### src/rtl/mul_pkg.sv
// Shared execute-stage definitions for the multi-cycle multiplier and divider.
// Decode uses these encodings to drive both units consistently.
package mul_pkg;

  localparam int MUL_DATA_WIDTH = 32;
  localparam int MUL_ITERATIONS = MUL_DATA_WIDTH;

  // Low two bits of the RV32M funct3 for each unit.
  typedef enum logic [1:0] {
    MUL_LO = 2'b00,
    MULH   = 2'b01,
    MULHSU = 2'b10,
    MULHU  = 2'b11
  } mul_op_t;

  typedef enum logic [1:0] {
    DIV_S = 2'b00,
    DIV_U = 2'b01,
    REM_S = 2'b10,
    REM_U = 2'b11
  } div_op_t;

  typedef enum logic [1:0] {
    ST_IDLE  = 2'b00,
    ST_ITER  = 2'b01,
    ST_FINAL = 2'b10
  } mul_state_t;

  function automatic logic op_a_signed(input mul_op_t op);
    return (op == MULH) || (op == MULHSU);
  endfunction

  function automatic logic op_b_signed(input mul_op_t op);
    return (op == MULH);
  endfunction

endpackage

### src/rtl/mul_if.sv
// Start/ready request interface between execute-stage issue logic and the multiplier.
interface mul_if
  import mul_pkg::*;
#(
  parameter int DATA_WIDTH = MUL_DATA_WIDTH
);

  logic                  start;
  logic [DATA_WIDTH-1:0] multiplicand;
  logic [DATA_WIDTH-1:0] multiplier;
  mul_op_t               op;
  logic [DATA_WIDTH-1:0] result;
  logic                  ready;
  logic                  busy;

  modport master (
    output start, multiplicand, multiplier, op,
    input  result, ready, busy
  );

  modport slave (
    input  start, multiplicand, multiplier, op,
    output result, ready, busy
  );

endinterface

### src/rtl/mul_mc.sv
// Radix-2 shift-add multiplier for MUL/MULH/MULHSU/MULHU, one product bit per cycle.
// Operands are reduced to magnitudes at accept; the sign is reapplied to the 64-bit product.
module mul_mc
  import mul_pkg::*;
#(
  parameter int DATA_WIDTH = MUL_DATA_WIDTH
) (
  input  logic   clk,
  input  logic   rst_n,
  mul_if.slave   bus
);

  localparam int PROD_W     = 2 * DATA_WIDTH;
  localparam int ITERATIONS = DATA_WIDTH;
  localparam int CNT_W      = $clog2(ITERATIONS + 1);

  mul_state_t          state_q, state_d;
  mul_op_t             op_q, op_d;
  logic                sign_q, sign_d;
  logic [PROD_W-1:0]   acc_q, acc_d;
  logic [PROD_W-1:0]   mcand_q, mcand_d;
  logic [DATA_WIDTH-1:0] mplr_q, mplr_d;
  logic [CNT_W-1:0]    count_q, count_d;
  logic [DATA_WIDTH-1:0] result_q, result_d;
  logic                ready_q, ready_d;

  logic                  a_neg, b_neg;
  logic [DATA_WIDTH-1:0] a_mag, b_mag;
  logic                  zero_operand;
  logic [PROD_W-1:0]     prod;

  // Operand conditioning happens on the live bus values; it only matters on the accept edge.
  always_comb begin
    a_neg        = op_a_signed(bus.op) && bus.multiplicand[DATA_WIDTH-1];
    b_neg        = op_b_signed(bus.op) && bus.multiplier[DATA_WIDTH-1];
    // Unsigned magnitude: the most negative value maps onto itself without overflow.
    a_mag        = a_neg ? -bus.multiplicand : bus.multiplicand;
    b_mag        = b_neg ? -bus.multiplier   : bus.multiplier;
    zero_operand = (bus.multiplicand == '0) || (bus.multiplier == '0);
    prod         = sign_q ? -acc_q : acc_q;
  end

  // NOTE: every variable gets a hold value first, so no path through the case infers a latch.
  always_comb begin
    state_d  = state_q;
    op_d     = op_q;
    sign_d   = sign_q;
    acc_d    = acc_q;
    mcand_d  = mcand_q;
    mplr_d   = mplr_q;
    count_d  = count_q;
    result_d = result_q;
    ready_d  = ready_q;

    case (state_q)
      ST_IDLE: begin
        if (bus.start) begin
          op_d    = bus.op;
          sign_d  = a_neg ^ b_neg;
          mcand_d = {{DATA_WIDTH{1'b0}}, a_mag};
          mplr_d  = b_mag;
          acc_d   = '0;
          count_d = '0;
          ready_d = 1'b0;
          if (zero_operand) begin
            result_d = '0;
            ready_d  = 1'b1;
          end else begin
            state_d = ST_ITER;
          end
        end
      end

      ST_ITER: begin
        if (mplr_q[0]) begin
          acc_d = acc_q + mcand_q;
        end
        mcand_d = mcand_q << 1;
        mplr_d  = mplr_q >> 1;
        count_d = count_q + 1'b1;
        if (count_q == CNT_W'(ITERATIONS - 1)) begin
          state_d = ST_FINAL;
        end
      end

      ST_FINAL: begin
        result_d = (op_q == MUL_LO) ? prod[DATA_WIDTH-1:0] : prod[PROD_W-1:DATA_WIDTH];
        ready_d  = 1'b1;
        state_d  = ST_IDLE;
      end

      default: begin
        state_d = ST_IDLE;
      end
    endcase
  end

  // NOTE: sequential state uses non-blocking assignments so every flop samples pre-edge values.
  always_ff @(posedge clk or negedge rst_n) begin
    if (!rst_n) begin
      state_q  <= ST_IDLE;
      op_q     <= MUL_LO;
      sign_q   <= 1'b0;
      acc_q    <= '0;
      mcand_q  <= '0;
      mplr_q   <= '0;
      count_q  <= '0;
      result_q <= '0;
      ready_q  <= 1'b0;
    end else begin
      state_q  <= state_d;
      op_q     <= op_d;
      sign_q   <= sign_d;
      acc_q    <= acc_d;
      mcand_q  <= mcand_d;
      mplr_q   <= mplr_d;
      count_q  <= count_d;
      result_q <= result_d;
      ready_q  <= ready_d;
    end
  end

  assign bus.result = result_q;
  assign bus.ready  = ready_q;
  assign bus.busy   = (state_q != ST_IDLE);

endmodule

### src/flat_wrapper.sv
// flat-port wrapper written by rule: the top's interface ports become plain ports
module mul_mc_flat import mul_pkg::*;
#(
  parameter int DATA_WIDTH = MUL_DATA_WIDTH
)
  (clk, rst_n, bus_start, bus_multiplicand, bus_multiplier, bus_op, bus_result, bus_ready, bus_busy);
  mul_if #(.DATA_WIDTH(DATA_WIDTH)) bus_i ();
  input  logic clk;
  input  logic rst_n;
  input wire logic [$bits(bus_i.start)-1:0] bus_start;
  input wire logic [$bits(bus_i.multiplicand)-1:0] bus_multiplicand;
  input wire logic [$bits(bus_i.multiplier)-1:0] bus_multiplier;
  input wire logic [$bits(bus_i.op)-1:0] bus_op;
  output wire logic [$bits(bus_i.result)-1:0] bus_result;
  output wire logic [$bits(bus_i.ready)-1:0] bus_ready;
  output wire logic [$bits(bus_i.busy)-1:0] bus_busy;
  assign bus_i.start = bus_start;
  assign bus_i.multiplicand = bus_multiplicand;
  assign bus_i.multiplier = bus_multiplier;
  assign bus_i.op = bus_op;
  assign bus_result = bus_i.result;
  assign bus_ready = bus_i.ready;
  assign bus_busy = bus_i.busy;
  mul_mc #(.DATA_WIDTH(DATA_WIDTH)) u_core (.clk(clk), .rst_n(rst_n), .bus(bus_i));
endmodule
### config.mk
export PLATFORM = asap7
export DESIGN_NAME = mul_mc_flat
export DESIGN_NICKNAME = d
export VERILOG_FILES = /design/src/rtl/mul_pkg.sv /design/src/rtl/mul_if.sv /design/src/rtl/mul_mc.sv /design/src/flat_wrapper.sv
export SDC_FILE = /design/constraint.sdc
export NUM_CORES = 1
export LEC_CHECK = 0
export ABC_AREA = 1
export BUFFER_PORTS_ARGS = -buffer_cell BUFx4_ASAP7_75t_R
export CAP_MARGIN = 0
export CORE_MARGIN = 1.2
export CORE_UTILIZATION = 50
export CORNER = TC
export CTS_BUF_LIST = BUFx8_ASAP7_75t_R
export CTS_CLUSTER_SIZE = 25
export DETAILED_ROUTE_END_ITERATION = 8
export PLACE_DENSITY = 0.75
export SLEW_MARGIN = 20
export SYNTH_ARGS = -nofsm -noshare
export SYNTH_HDL_FRONTEND = slang
export SYNTH_SLANG_ARGS = --single-unit
### constraint.sdc
# times in ps, capacitances in fF
create_clock -name clk -period 460 [get_ports clk]
set_input_delay 46 -clock clk [delete_from_list [all_inputs] [get_ports clk]]
set_output_delay 46 -clock clk [all_outputs]
set_load 5 [all_outputs]
# Word level (Yosys, flattened, before mapping)
# Index checks and enable logic that the tools add are counted.
totals:
  inputBits: 69
  out_inout_bits: 34
  wordCells: 65
  reg_bits: 204
op_classes:
  n_eq_ne: 10
  addsub: 5
  bitwise: 1
  n_reduce_logical: 17
  mux: 23
ops:
  columns: ["cell", "count"]
  rows:
  - ["$mux 64", 4]
  - ["$pmux 64 s2", 2]
  - ["$mux 32", 6]
  - ["$pmux 32 s2", 2]
  - ["$add 64x64->64", 1]
  - ["$logic_not 32->1", 2]
  - ["$neg 32->32", 2]
  - ["$neg 64->64", 1]
  - ["$pmux 6 s2", 1]
  - ["$reduce_and 3->1", 3]
  - ["$add 6x1->6 const B", 1]
  - ["$eq 6x5->1 const B", 1]
  - ["$mux 2", 3]
  - ["$mux 6", 1]
  - ["$ne 2x1->1 const B", 3]
  - ["$reduce_and 2->1", 3]
  - ["$reduce_bool 2->1", 3]
  - ["$eq 2x1->1 const B", 2]
  - ["$eq 2x2->1 const B", 2]
  - ["$logic_not 2->1", 2]
  - ["$ne 2x2->1 const B", 2]
  - ["$pmux 2 s2", 1]
  - ["$logic_and 1x1->1", 2]
  - ["$logic_or 1x1->1", 2]
  - ["3 further kinds", 4]

# Logic depth before layout (Yosys ltp)
# Gate-level depths: netlist (run 1).
logic_depth:
  word_depth: 6
  mapped_depth: 14
  mapped_depth_nobuf: 13

# Least setup slack after synthesis (run 1)
# No wires, ideal clock.
synth_timing:
  kind: "register to register"
  start: "register u_core.acc_q[2]"
  end: "register u_core.result_q[3], in the netlist u_core.bus.result[3]"
  required_time_ps: 433.1
  stages_incl_launch_ff: 11
  arrival_time_ps: 325.8
  path_buffers: 0
  setup_time_ps: 26.9
  period_less_slack_ps: 352.7
  setup_slack_ps: 107.3
  cell_sequence: "DFFASRHQNx1 > INVx1 > NOR2x1 > NAND2x1 > NOR3x2 > NAND2x1 > XOR2x2 > NOR2x1 > OA21x2 > OAI21x1 > OAI21x1"
synth_between:
  elab_chain_cells: 4
synth_lines:
  columns: ["element", "line", "source"]
  rows:
  - ["start: declaration", "mul_mc.sv:20", "logic [PROD_W-1:0] acc_q, acc_d;"]
  - ["start signal: assignment", "mul_mc.sv:104", "acc_q <= '0;"]
  - ["start signal: assignment", "mul_mc.sv:114", "acc_q <= acc_d;"]
  - ["$neg 64->64", "mul_mc.sv:40", "prod = sign_q ? -acc_q : acc_q;"]
  - ["$mux 64", "mul_mc.sv:40", null]
  - ["$mux 32", "mul_mc.sv:87", "result_d = (op_q == MUL_LO) ? prod[DATA_WIDTH-1:0] : prod[PROD_W-1:DATA_WIDTH];"]
  - ["$pmux 32 s2", "mul_mc.sv:55", "case (state_q)"]
  - ["end signal: assignment", "mul_mc.sv:118", "result_q <= result_d;"]
  - ["end: declaration", "mul_mc.sv:24", "logic [DATA_WIDTH-1:0] result_q, result_d;"]
# No other way between the ends.
# A chain may end at the register's enable or synchronous reset.

# Final worst setup path (run 1)
layout_timing:
  start: "register u_core.acc_q[30]"
  end: "register u_core.acc_q[47]"
layout_between:
  elab_chain_cells: 3
layout_lines:
  columns: ["element", "line", "source"]
  rows:
  - ["$add 64x64->64", "mul_mc.sv:76", "acc_d = acc_q + mcand_q;"]
  - ["$mux 64", "mul_mc.sv:75", "if (mplr_q[0]) begin"]
  - ["$pmux 64 s2", "mul_mc.sv:55", null]
# No other way between the ends. The select of a mux whose other input is x is not followed.

==> results of run 1 <==
==> logic make-up (layout without fill, tap and decap cells) <==
logic type / count (synthesis) / after routing / share of synthesized area
DFF: 204 / 204 / 0.255
xor gates and xnor gates: 166 / 166 / 0.0878
buffers and inverters: 532 / 633 / 0.0899
and+or+nand+nor: 867 / 867 / 0.265
adders and majority gates: 28 / 28 / 0.0124
other: 1 / 204 / 0.000144
AOI/OAI and AO/OA: 788 / 788 / 0.290
==> layout make-up <==
cell class / count / share of cell area
inverter: 414 / 0.0549
sequential: 204 / 0.233
tap: 180 / 0.0158
timing repair buffer: 168 / 0.0499
tie: 204 / 0.0269
multi-input combinational: 1849 / 0.599
clock buffer: 33 / 0.0174
clock inverter: 18 / 0.00343
==> where the power goes <==
part           leakage (uW)  internal (uW)  switching, uW  total, uW
Clock               0.00895            253            216        469
Sequential           0.0340            823            300       1120
Combinational         0.192           1500           2180       3680
==> stage by stage <==
step	power (uW)	utilization	setup slack, ps
global route	5450	0.556	44.8
CTS	5240	0.555	56.7
detailed placement	4760	0.542	52.6
floorplan	4240	-	107
finish	5280	0.556	46.8
global placement	4720	0.542	56.9
==> worst max-delay path by stage <==
stage	slack (ps)	endpoint
2_1_floorplan	107	u_core.bus.result[3]
4_1_cts	57	u_core.acc_q[47]
3_5_place_dp	53	u_core.acc_q[47]
3_3_place_gp	57	u_core.acc_q[47]
6_report	47	u_core.acc_q[47]
5_1_grt	45	u_core.acc_q[47]
==> cell usage in the layout (no fill, tap or decap), types with 9 or more instances in the layout <==
cell / count
OR3x1: 34
XOR2x2: 133
INVx1: 415
OA211x2: 10
BUFx8: 33
OAI22x1: 14
AO22x1: 33
AOI21x1: 182
MAJx2: 27
AO21x1: 150
BUFx4: 101
OAI21x1: 305
INVx2: 9
NOR2x1: 270
NAND2x1: 324
TIEHIx1: 204
AND3x1: 60
OA21x2: 50
NAND3x1: 22
XNOR2x2: 33
BUFx2: 16
NOR3x1: 16
AO32x1: 35
DFFASRHQNx1: 204
AND4x1: 18
AND2x2: 103
BUFx3: 44
==> layer usage <==
layer,global-route usage,up-vias
M1,-,8736
M2,0.286,13000
M3,0.259,1631
M4,0.0327,176
M5,0.0256,6
M6,0,2
M7,0,-
==> timing repair <==
action | 4_1_cts | 5_1_grt
hold buffers | 13 | 3
endpoints found under the setup margin | 0 | 0
hold endpoints to repair | 47 | 3
==> flip-flops by register name, summed over array words and instances, names as in the netlist <==
register           count
u_core.bus.ready       1
u_core.acc_q          64
u_core.mplr_q         32
u_core.state_q         2
u_core.op_q            2
u_core.sign_q          1
u_core.mcand_q        64
u_core.bus.result     32
u_core.count_q         6
==> worst register-to-register path, stage by stage, from the launching register on <==
cell and delay (ps):
DFFASRHQNx1 91, XOR2x2 54, NAND2x1 33, NOR2x1 30
INVx1 23, NOR2x1 26, AND2x2 32, OAI21x1 15
NAND2x1 25, AOI21x1 20, XOR2x2 31, OAI21x1 12
==> impl_metrics.toml, run 1 <==
[critical_path]
critPathKind = "reg2reg"
regToRegStartpoint = "u_core.acc_q[30]"
critPathBufInv = 1
crit_path_end_kind = "flop"
cp_max_fo = 6
r2r-end = "u_core.acc_q[47]"
start_kind = "flop"
worstPathRequired_ps = 528
r2r_slack_ps = 47
cp_slowest_cell = "DFFASRHQNx1"
path_depth = 11
cp_slowest_stage_delay_ps = 91
crit_start = "u_core.acc_q[30]"
crit_arrival_ps = 481
cp_top_family = "simple AND/OR/NAND/NOR gates"
crit_chain = "XOR2x2 -> NAND2x1 -> NOR2x1 -> INVx1 -> NOR2x1 -> AND2x2 -> OAI21x1 -> NAND2x1 -> AOI21x1 -> XOR2x2 -> OAI21x1"
ff2ff_path_depth = 11

[synth]
ys_warn_count = 1
synth_top_cells_by_count = "INVx1, NAND2x1, OAI21x1, NOR2x1, DFFASRHQNx1"
synth_most_common_cell = "INVx1"
synth-seq-cells = 204
avgSynthCellArea_um2 = 0.117
ys.flop_type = "DFFASRHQNx1"
ys_types = 41
synth_top_area_share = 0.255
synth_cells = 2586
synth.cell_area_um2 = 303
async_flop_share = 1.00
yosysSeqAreaShare = 0.255
synth_top_cell_by_area = "DFFASRHQNx1"
synth_area_leaders = "DFFASRHQNx1, OAI21x1, NAND2x1, NOR2x1, XOR2x2"

[finish]
diodes = 0
num-nets-final = 2940
stdcell_count = 3070
multi_input_area_um2 = 199
regArea_um2 = 77.3
drive_above_1_share = 0.204
final_cell_area_um2 = 332
area_growth_pct = 9.41
fill_cells = 3154

[timing]
worst_pin_slew_ps = 216
fin_skew_ps = 7.24
hold_violations = 0
finalSetupViolations = 0
setup_tns_ps = 0
fin_crit_ps = 413
hold-worst-slack_ps = 4.27
rsz0062_at_grt = "no"
clock.fmax_ghz = 2.42
slew_viol_final = 0
relSlewSlack = 0.324
period_share = 0.898

[clock_network]
cts_num_sinks = 204
ctsResizeCount = 0
cts_tree = "done"
numCtsBuffers = 29
clk_pin_slew_ps = 15
insertion_delay_ps = 90
cts.htree.levels = 1
root_buffer = "BUFx8"
cts_setup_buffers = 0
cts_buffer_depth = 3

[route]
drc = 0
dr_wl_m3_um = 3820
first_iter_violations = 502
wl_m4_um = 971
route.antenna.remaining_nets = 0
num_vias = 23600
wl_per_cell_um = 2.50
drt-pass1-iter-count = 4
finalWirelength_um = 7690
m2_length_um = 2660
via_per_inst = 7.68

[placement]
portBuffers = 102
placed_cell_area_um2 = 324
place_congestion = 0.658
hpwlAfterDp_um = 6320
dp.cells = 3002

[floorplanning]
rows = 90
die_h_um = 27.0
io_pins = 103
fp.coreArea_um2 = 597
initial_core_util = 0.508
die_w_um = 27.0
dieArea_um2 = 731

[power]
power.density_mw_per_mm2 = 15900
p_leak_uw = 0.234
peakVddDrop_v = 0.00523

[worst_hold_path]
hold_class = "in2async"

[global_route]
grt_pass1_wl_um = 11600
first_global_vias = 21300
grt_overflow = 0
grt_max_degree = 111
grt_usage = 0.124

[flow_run]
cap_violations = 0

[run_status]
status = "completed"
Power figures use the tool's default switching activity.
==> run 2: changes to the inputs <==
CAP_MARGIN = 5   (was 0)
MAX_ROUTING_LAYER = M5   (was unset)
==> run 2 against run 1 <==
Against the previous run:
- clock skew increased by 0.37 ps
- sequential power about the same
- critical endpoint unchanged
- count of clock-buffer cells in the layout unchanged
==> impl_metrics.toml, run 2 (synthesized netlist as in run 1, its figures left out) <==
[timing]
worst_pin_slew_ps = 219
slew_viol_final = 0
fin_crit_ps = 408
relSlewSlack = 0.315
hold_violations = 0
finalSetupViolations = 0
setup_tns_ps = 0
fin_skew_ps = 7.61
clock.fmax_ghz = 2.45
rsz0062_at_grt = "no"
hold-worst-slack_ps = 0.814
period_share = 0.887

[finish]
regArea_um2 = 77.3
area_growth_pct = 9.21
mostFrequentLayoutCell = "INVx1"
diodes = 0
fill_cells = 3112
final_cell_mix = "INVx1, NAND2x1, OAI21x1"
multi_input_area_um2 = 199
drive_above_1_share = 0.202
num-nets-final = 2933
fin_util = 0.555
top_regs = "u_core.acc_q: 64 flops, u_core.mcand_q: 64 flops"

[power]
p_leak_uw = 0.233
pwr-share-seq = 0.213
peakVddDrop_v = 0.00522
power_frac_clock = 0.089
internal_power_uw = 2580
comb_power_share = 0.698
power_switching_uw = 2700
power.density_mw_per_mm2 = 15900
swShare = 0.511

[clock_network]
cts_num_sinks = 204
cts.htree.levels = 1
numCtsBuffers = 28
insertion_delay_ps = 90
clk_pin_slew_ps = 16
cts_setup_buffers = 0
cts_tree = "done"
cts-hold-fix-buffers = 11
cts_buffer_depth = 3
ctsResizeCount = 0
root_buffer = "BUFx8"

[route]
drc = 0
first_iter_violations = 543
m2_length_um = 2690
drt-pass1-iter-count = 4
via_per_inst = 7.67
dr_wl_m3_um = 3800
finalWirelength_um = 7680
wl_per_cell_um = 2.50
route.antenna.remaining_nets = 0
num_vias = 23500
wl_m4_um = 946

[critical_path]
worstPathRequired_ps = 529
ff2ff_path_depth = 11
crit_path_end_kind = "flop"
r2r_slack_ps = 52
cp_max_fo = 6
crit_arrival_ps = 477
start_kind = "flop"
cp_slowest_stage_delay_ps = 91
regToRegStartpoint = "u_core.acc_q[30]"
cp_slowest_cell = "DFFASRHQNx1"
crit_chain = "XOR2x2 -> NAND2x1 -> NOR2x1 -> INVx1 -> NOR2x1 -> AND2x2 -> OAI21x1 -> NAND2x1 -> AOI21x1 -> XOR2x2 -> OAI21x1"
r2r-end = "u_core.acc_q[47]"
critPathKind = "reg2reg"

[placement]
place_congestion = 0.735
portBuffers = 102
hpwlAfterDp_um = 6330

[floorplanning]
fp.coreArea_um2 = 597
die_w_um = 27.0
rows = 90
io_pins = 103
initial_core_util = 0.508
dieArea_um2 = 731
die_h_um = 27.0

[global_route]
first_global_vias = 21300
grt_pass1_wl_um = 11700
grt_usage = 0.162
grt_overflow = 0
grt_max_degree = 111

[worst_hold_path]
hold_class = "in2async"

[flow_run]
cap_violations = 0

[run_status]
status = "completed"
-- run 2: cell types whose count changed in the layout (fill, tap and decap cells not counted), sizes merged --
cell | before | now
BUF | 201 | 195
INV | 432 | 433
-- run 2: cell type report --
type | count | share of cell area
Timing Repair Buffer | 162 | 0.0479
Sequential cell | 204 | 0.233
Tie cell | 204 | 0.0269
Multi-Input combinational cell | 1849 | 0.600
Tap cell | 180 | 0.0158
Inverter | 414 | 0.0551
Clock inverter | 19 | 0.00361
Clock buffer | 33 | 0.0174
-- run 2: metal layers --
layer,up-vias,GRT usage,share of wire
M7,-,-,0
M6,0,-,0
M5,0,0.0261,0.032
M4,182,0.0304,0.12
M3,1665,0.259,0.49
M2,12900,0.289,0.35
M1,8725,-,-
-- run 2: power groups by stage --
stage	registers [uW]	clock network [uW]	logic [uW]
final	1120	469	3680
after global routing	1140	491	3820
after CTS	1120	471	3650
after detailed placement	1130	0	3640
after global placement	1120	0	3600
after floorplan	1000	0	3240
-- run 2: how the worst max path moves through the flow --
| stage | from | to | cells past startpoint | slack, ps |
|---|---|---|---|---|
| after CTS | u_core.acc_q[30] | u_core.acc_q[47] | 11 | 55 |
| after global placement | u_core.acc_q[30] | u_core.acc_q[47] | 11 | 57 |
| after global routing | u_core.acc_q[1] | u_core.acc_q[62] | 11 | 45 |
| final | u_core.acc_q[30] | u_core.acc_q[47] | 11 | 52 |
| after floorplan | u_core.acc_q[2] | u_core.bus.result[3] | 10 | 107 |
| after detailed placement | u_core.acc_q[30] | u_core.acc_q[47] | 11 | 52 |
-- run 2: per-stage QoR --
stage	setup slack (ps)	cells	instance area (um^2)	total power (uW)
after floorplan	107	2789	312	4240
after global placement	57.5	3002	324	4720
after detailed placement	52.3	3002	324	4760
after CTS	55.3	3065	331	5240
after global routing	44.7	3065	331	5450
final	51.8	3065	331	5280
-- run 2: critical path, delay by kind of cell (launching register included) --
kind	cells	cell delay, ps
AOI/OAI and AO/OA	3	44
xor gates and xnor gates	2	84
buffers and inverters	1	24
DFF	1	91
and+or+nand+nor	5	143
==> run 3: changes to the inputs <==
CTS_CLUSTER_DIAMETER = 25   (was unset)
PLACE_DENSITY = unset   (was 0.75)
PLACE_DENSITY_LB_ADDON = 0.12   (was unset)
clock period = 335 ps   (was 460 ps; I/O delays follow)
==> run 3 against run 2 <==
Against the previous run:
- the flow now finishes with violations (negative setup slack)
- sequential share of layout area fell by 2.8 points
- sequential power rose by 22%
- sequential cell count did not move
- wire length rose by 12%
- via count rose by 8.1%
- final area rose by 14%
- final cell count rose by 14%
- clock power fell by 18%
- largest cell class unchanged
==> impl_metrics.toml, run 3 (synthesized netlist as in run 1, its figures left out) <==
[floorplanning]
fp.coreArea_um2 = 597
initial_core_util = 0.508
dieArea_um2 = 731
die_h_um = 27.0
rows = 90
io_pins = 103
die_w_um = 27.0

[critical_path]
worstPathRequired_ps = 402
cp_slowest_cell = "DFFASRHQNx1"
cp_slowest_stage_delay_ps = 89
critPathKind = "reg2reg"
cp_max_fo = 5
crit_chain = "XOR2x2 -> NAND2x1 -> INVx1 -> AOI21x1 -> NOR2x1 -> BUFx3 -> OAI21x1 -> NAND2x1 -> XOR2x2 -> AO22x1"
ff2ff_path_depth = 10
start_kind = "flop"
crit_arrival_ps = 428
crit_path_end_kind = "flop"

[placement]
portBuffers = 102
placed_cell_area_um2 = 357
place_congestion = 0.754
hpwlAfterDp_um = 7160

[finish]
final_cell_mix = "BUFx3, INVx1, OAI21x1"
final_cell_area_um2 = 376
mostFrequentLayoutCell = "BUFx3"
drive_above_1_share = 0.341
top_regs = "u_core.acc_q: 64 flops, u_core.mcand_q: 64 flops"
area_growth_pct = 24.1
diodes = 0
num-nets-final = 3387

[power]
p_leak_uw = 0.303
peakVddDrop_v = 0.00741
power.density_mw_per_mm2 = 22300

[route]
wl_m4_um = 1080
drc = 0
via_per_inst = 7.27
wl_per_cell_um = 2.46
drt-pass1-iter-count = 5
num_vias = 25400
first_iter_violations = 413
dr_wl_m3_um = 4190
finalWirelength_um = 8620
m2_length_um = 3160
route.antenna.remaining_nets = 0

[global_route]
grt_max_degree = 69
grt_pass1_wl_um = 12900
grt_usage = 0.182
grt_overflow = 0
first_global_vias = 22900

[clock_network]
cts_buffer_depth = 3
insertion_delay_ps = 85
cts_tree = "done"
root_buffer = "BUFx8"
cts_num_sinks = 204
cts.htree.levels = 1
clk_pin_slew_ps = 30
numCtsBuffers = 12

[timing]
fin_ws_ps = -26.5
fin_crit_ps = 362
rsz0062_at_grt = "yes"
worst_pin_slew_ps = 193
finalSetupViolations = 73
slew_viol_final = 0
relSlewSlack = 0.398
hold_violations = 0
clock.fmax_ghz = 2.77
period_share = 1.08
fin_skew_ps = 7.77
hold-worst-slack_ps = 3.21

[worst_hold_path]
hold_depth = 4
hold_class = "in2reg"

[run_status]
status = "finished, violations left"
violations = "negative setup slack"

[flow_run]
cap_violations = 0
[run 3: cell count changes in the layout (fill, tap and decap cells not counted), moves of 5 or more]
| cell | previous run | this run |
|---|---|---|
| NAND3x2 | 3 | 8 |
| INVx1 | 418 | 386 |
| INVx2 | 5 | 25 |
| BUFx2 | 11 | 39 |
| NAND2x2 | 1 | 52 |
| NOR2x1 | 270 | 245 |
| BUFx3 | 44 | 445 |
| NOR2x2 | 1 | 26 |
| BUFx8 | 33 | 13 |
| NAND3x1 | 22 | 17 |
| NAND2x1 | 324 | 273 |
| BUFx6f | 4 | 43 |
[run 3: worst paths after layout]
path,from,endpoint,slack [ps]
setup / recovery,u_core.acc_q[3],u_core.acc_q[25],-27
hold / removal,bus_multiplier[12],u_core.mplr_q[12],3
setup reg to reg,u_core.acc_q[3],u_core.acc_q[25],-27
hold reg to reg,u_core.bus.result[20],u_core.bus.result[20],55
max in group asynchronous,rst_n,u_core.count_q[0],221
min in group asynchronous,rst_n,u_core.acc_q[52],7
[run 3: repair_timing]
| item | 4_1_cts | 5_1_grt |
|---|---|---|
| resized for setup | 70 | 48 |
| pin swaps | 136 | 120 |
| endpoints found under the setup margin | 75 | 102 |
| hold buffers | 39 | 0 |
| setup buffers | 58 | 36 |
| endpoints found under the hold margin | 108 | 0 |
[run 3: stage by stage]
stage          TNS [ps]  power, uW  utilization  instances  worst slack [ps]
6_report           -907       8400        0.630       3497             -26.5
5_1_grt           -1533       8680        0.630       3497             -33.1
4_1_cts            -584       8190        0.621       3464             -20.6
3_5_place_dp      -1018       7540        0.598       3355             -28.2
3_3_place_gp       -828       7490        0.598       3355             -26.5
2_1_floorplan     -86.2       5850            -       2789             -14.1
[run 3: layer usage]
layer / global-route usage / up-vias / part of all wire
M7: - / - / 0
M6: - / 0 / 0
M5: 0.0172 / 0 / 0.021
M4: 0.0388 / 140 / 0.13
M3: 0.287 / 1647 / 0.49
M2: 0.335 / 14000 / 0.37
M1: - / 9605 / -
[run 3: worst max-delay path, delay by kind of cell, from the launching register on]
family	cells	cell delay, ps
buffers and inverters	2	39
AND/OR/NAND/NOR	3	61
XOR/XNOR	2	80
AO/OA/AOI/OAI	3	72
flip-flops	1	89
[run 3: area by class of cell]
cell class                      count  area (um^2)
Tap cell                          180         5.25
Clock inverter                      1        0.437
Tie cell                          204         8.92
Fill cell                        3291          221
Sequential cell                   204         77.3
Clock buffer                       13         2.27
Multi-Input combinational cell   1849          204
Timing Repair Buffer              632         59.3
Inverter                          414         18.6
[run 3: power by group]
group	switching [uW]	total, uW	internal (uW)
registers	251	1370	1120
clock network	243	383	140
logic	3610	6650	3040
total	4100	8400	4300
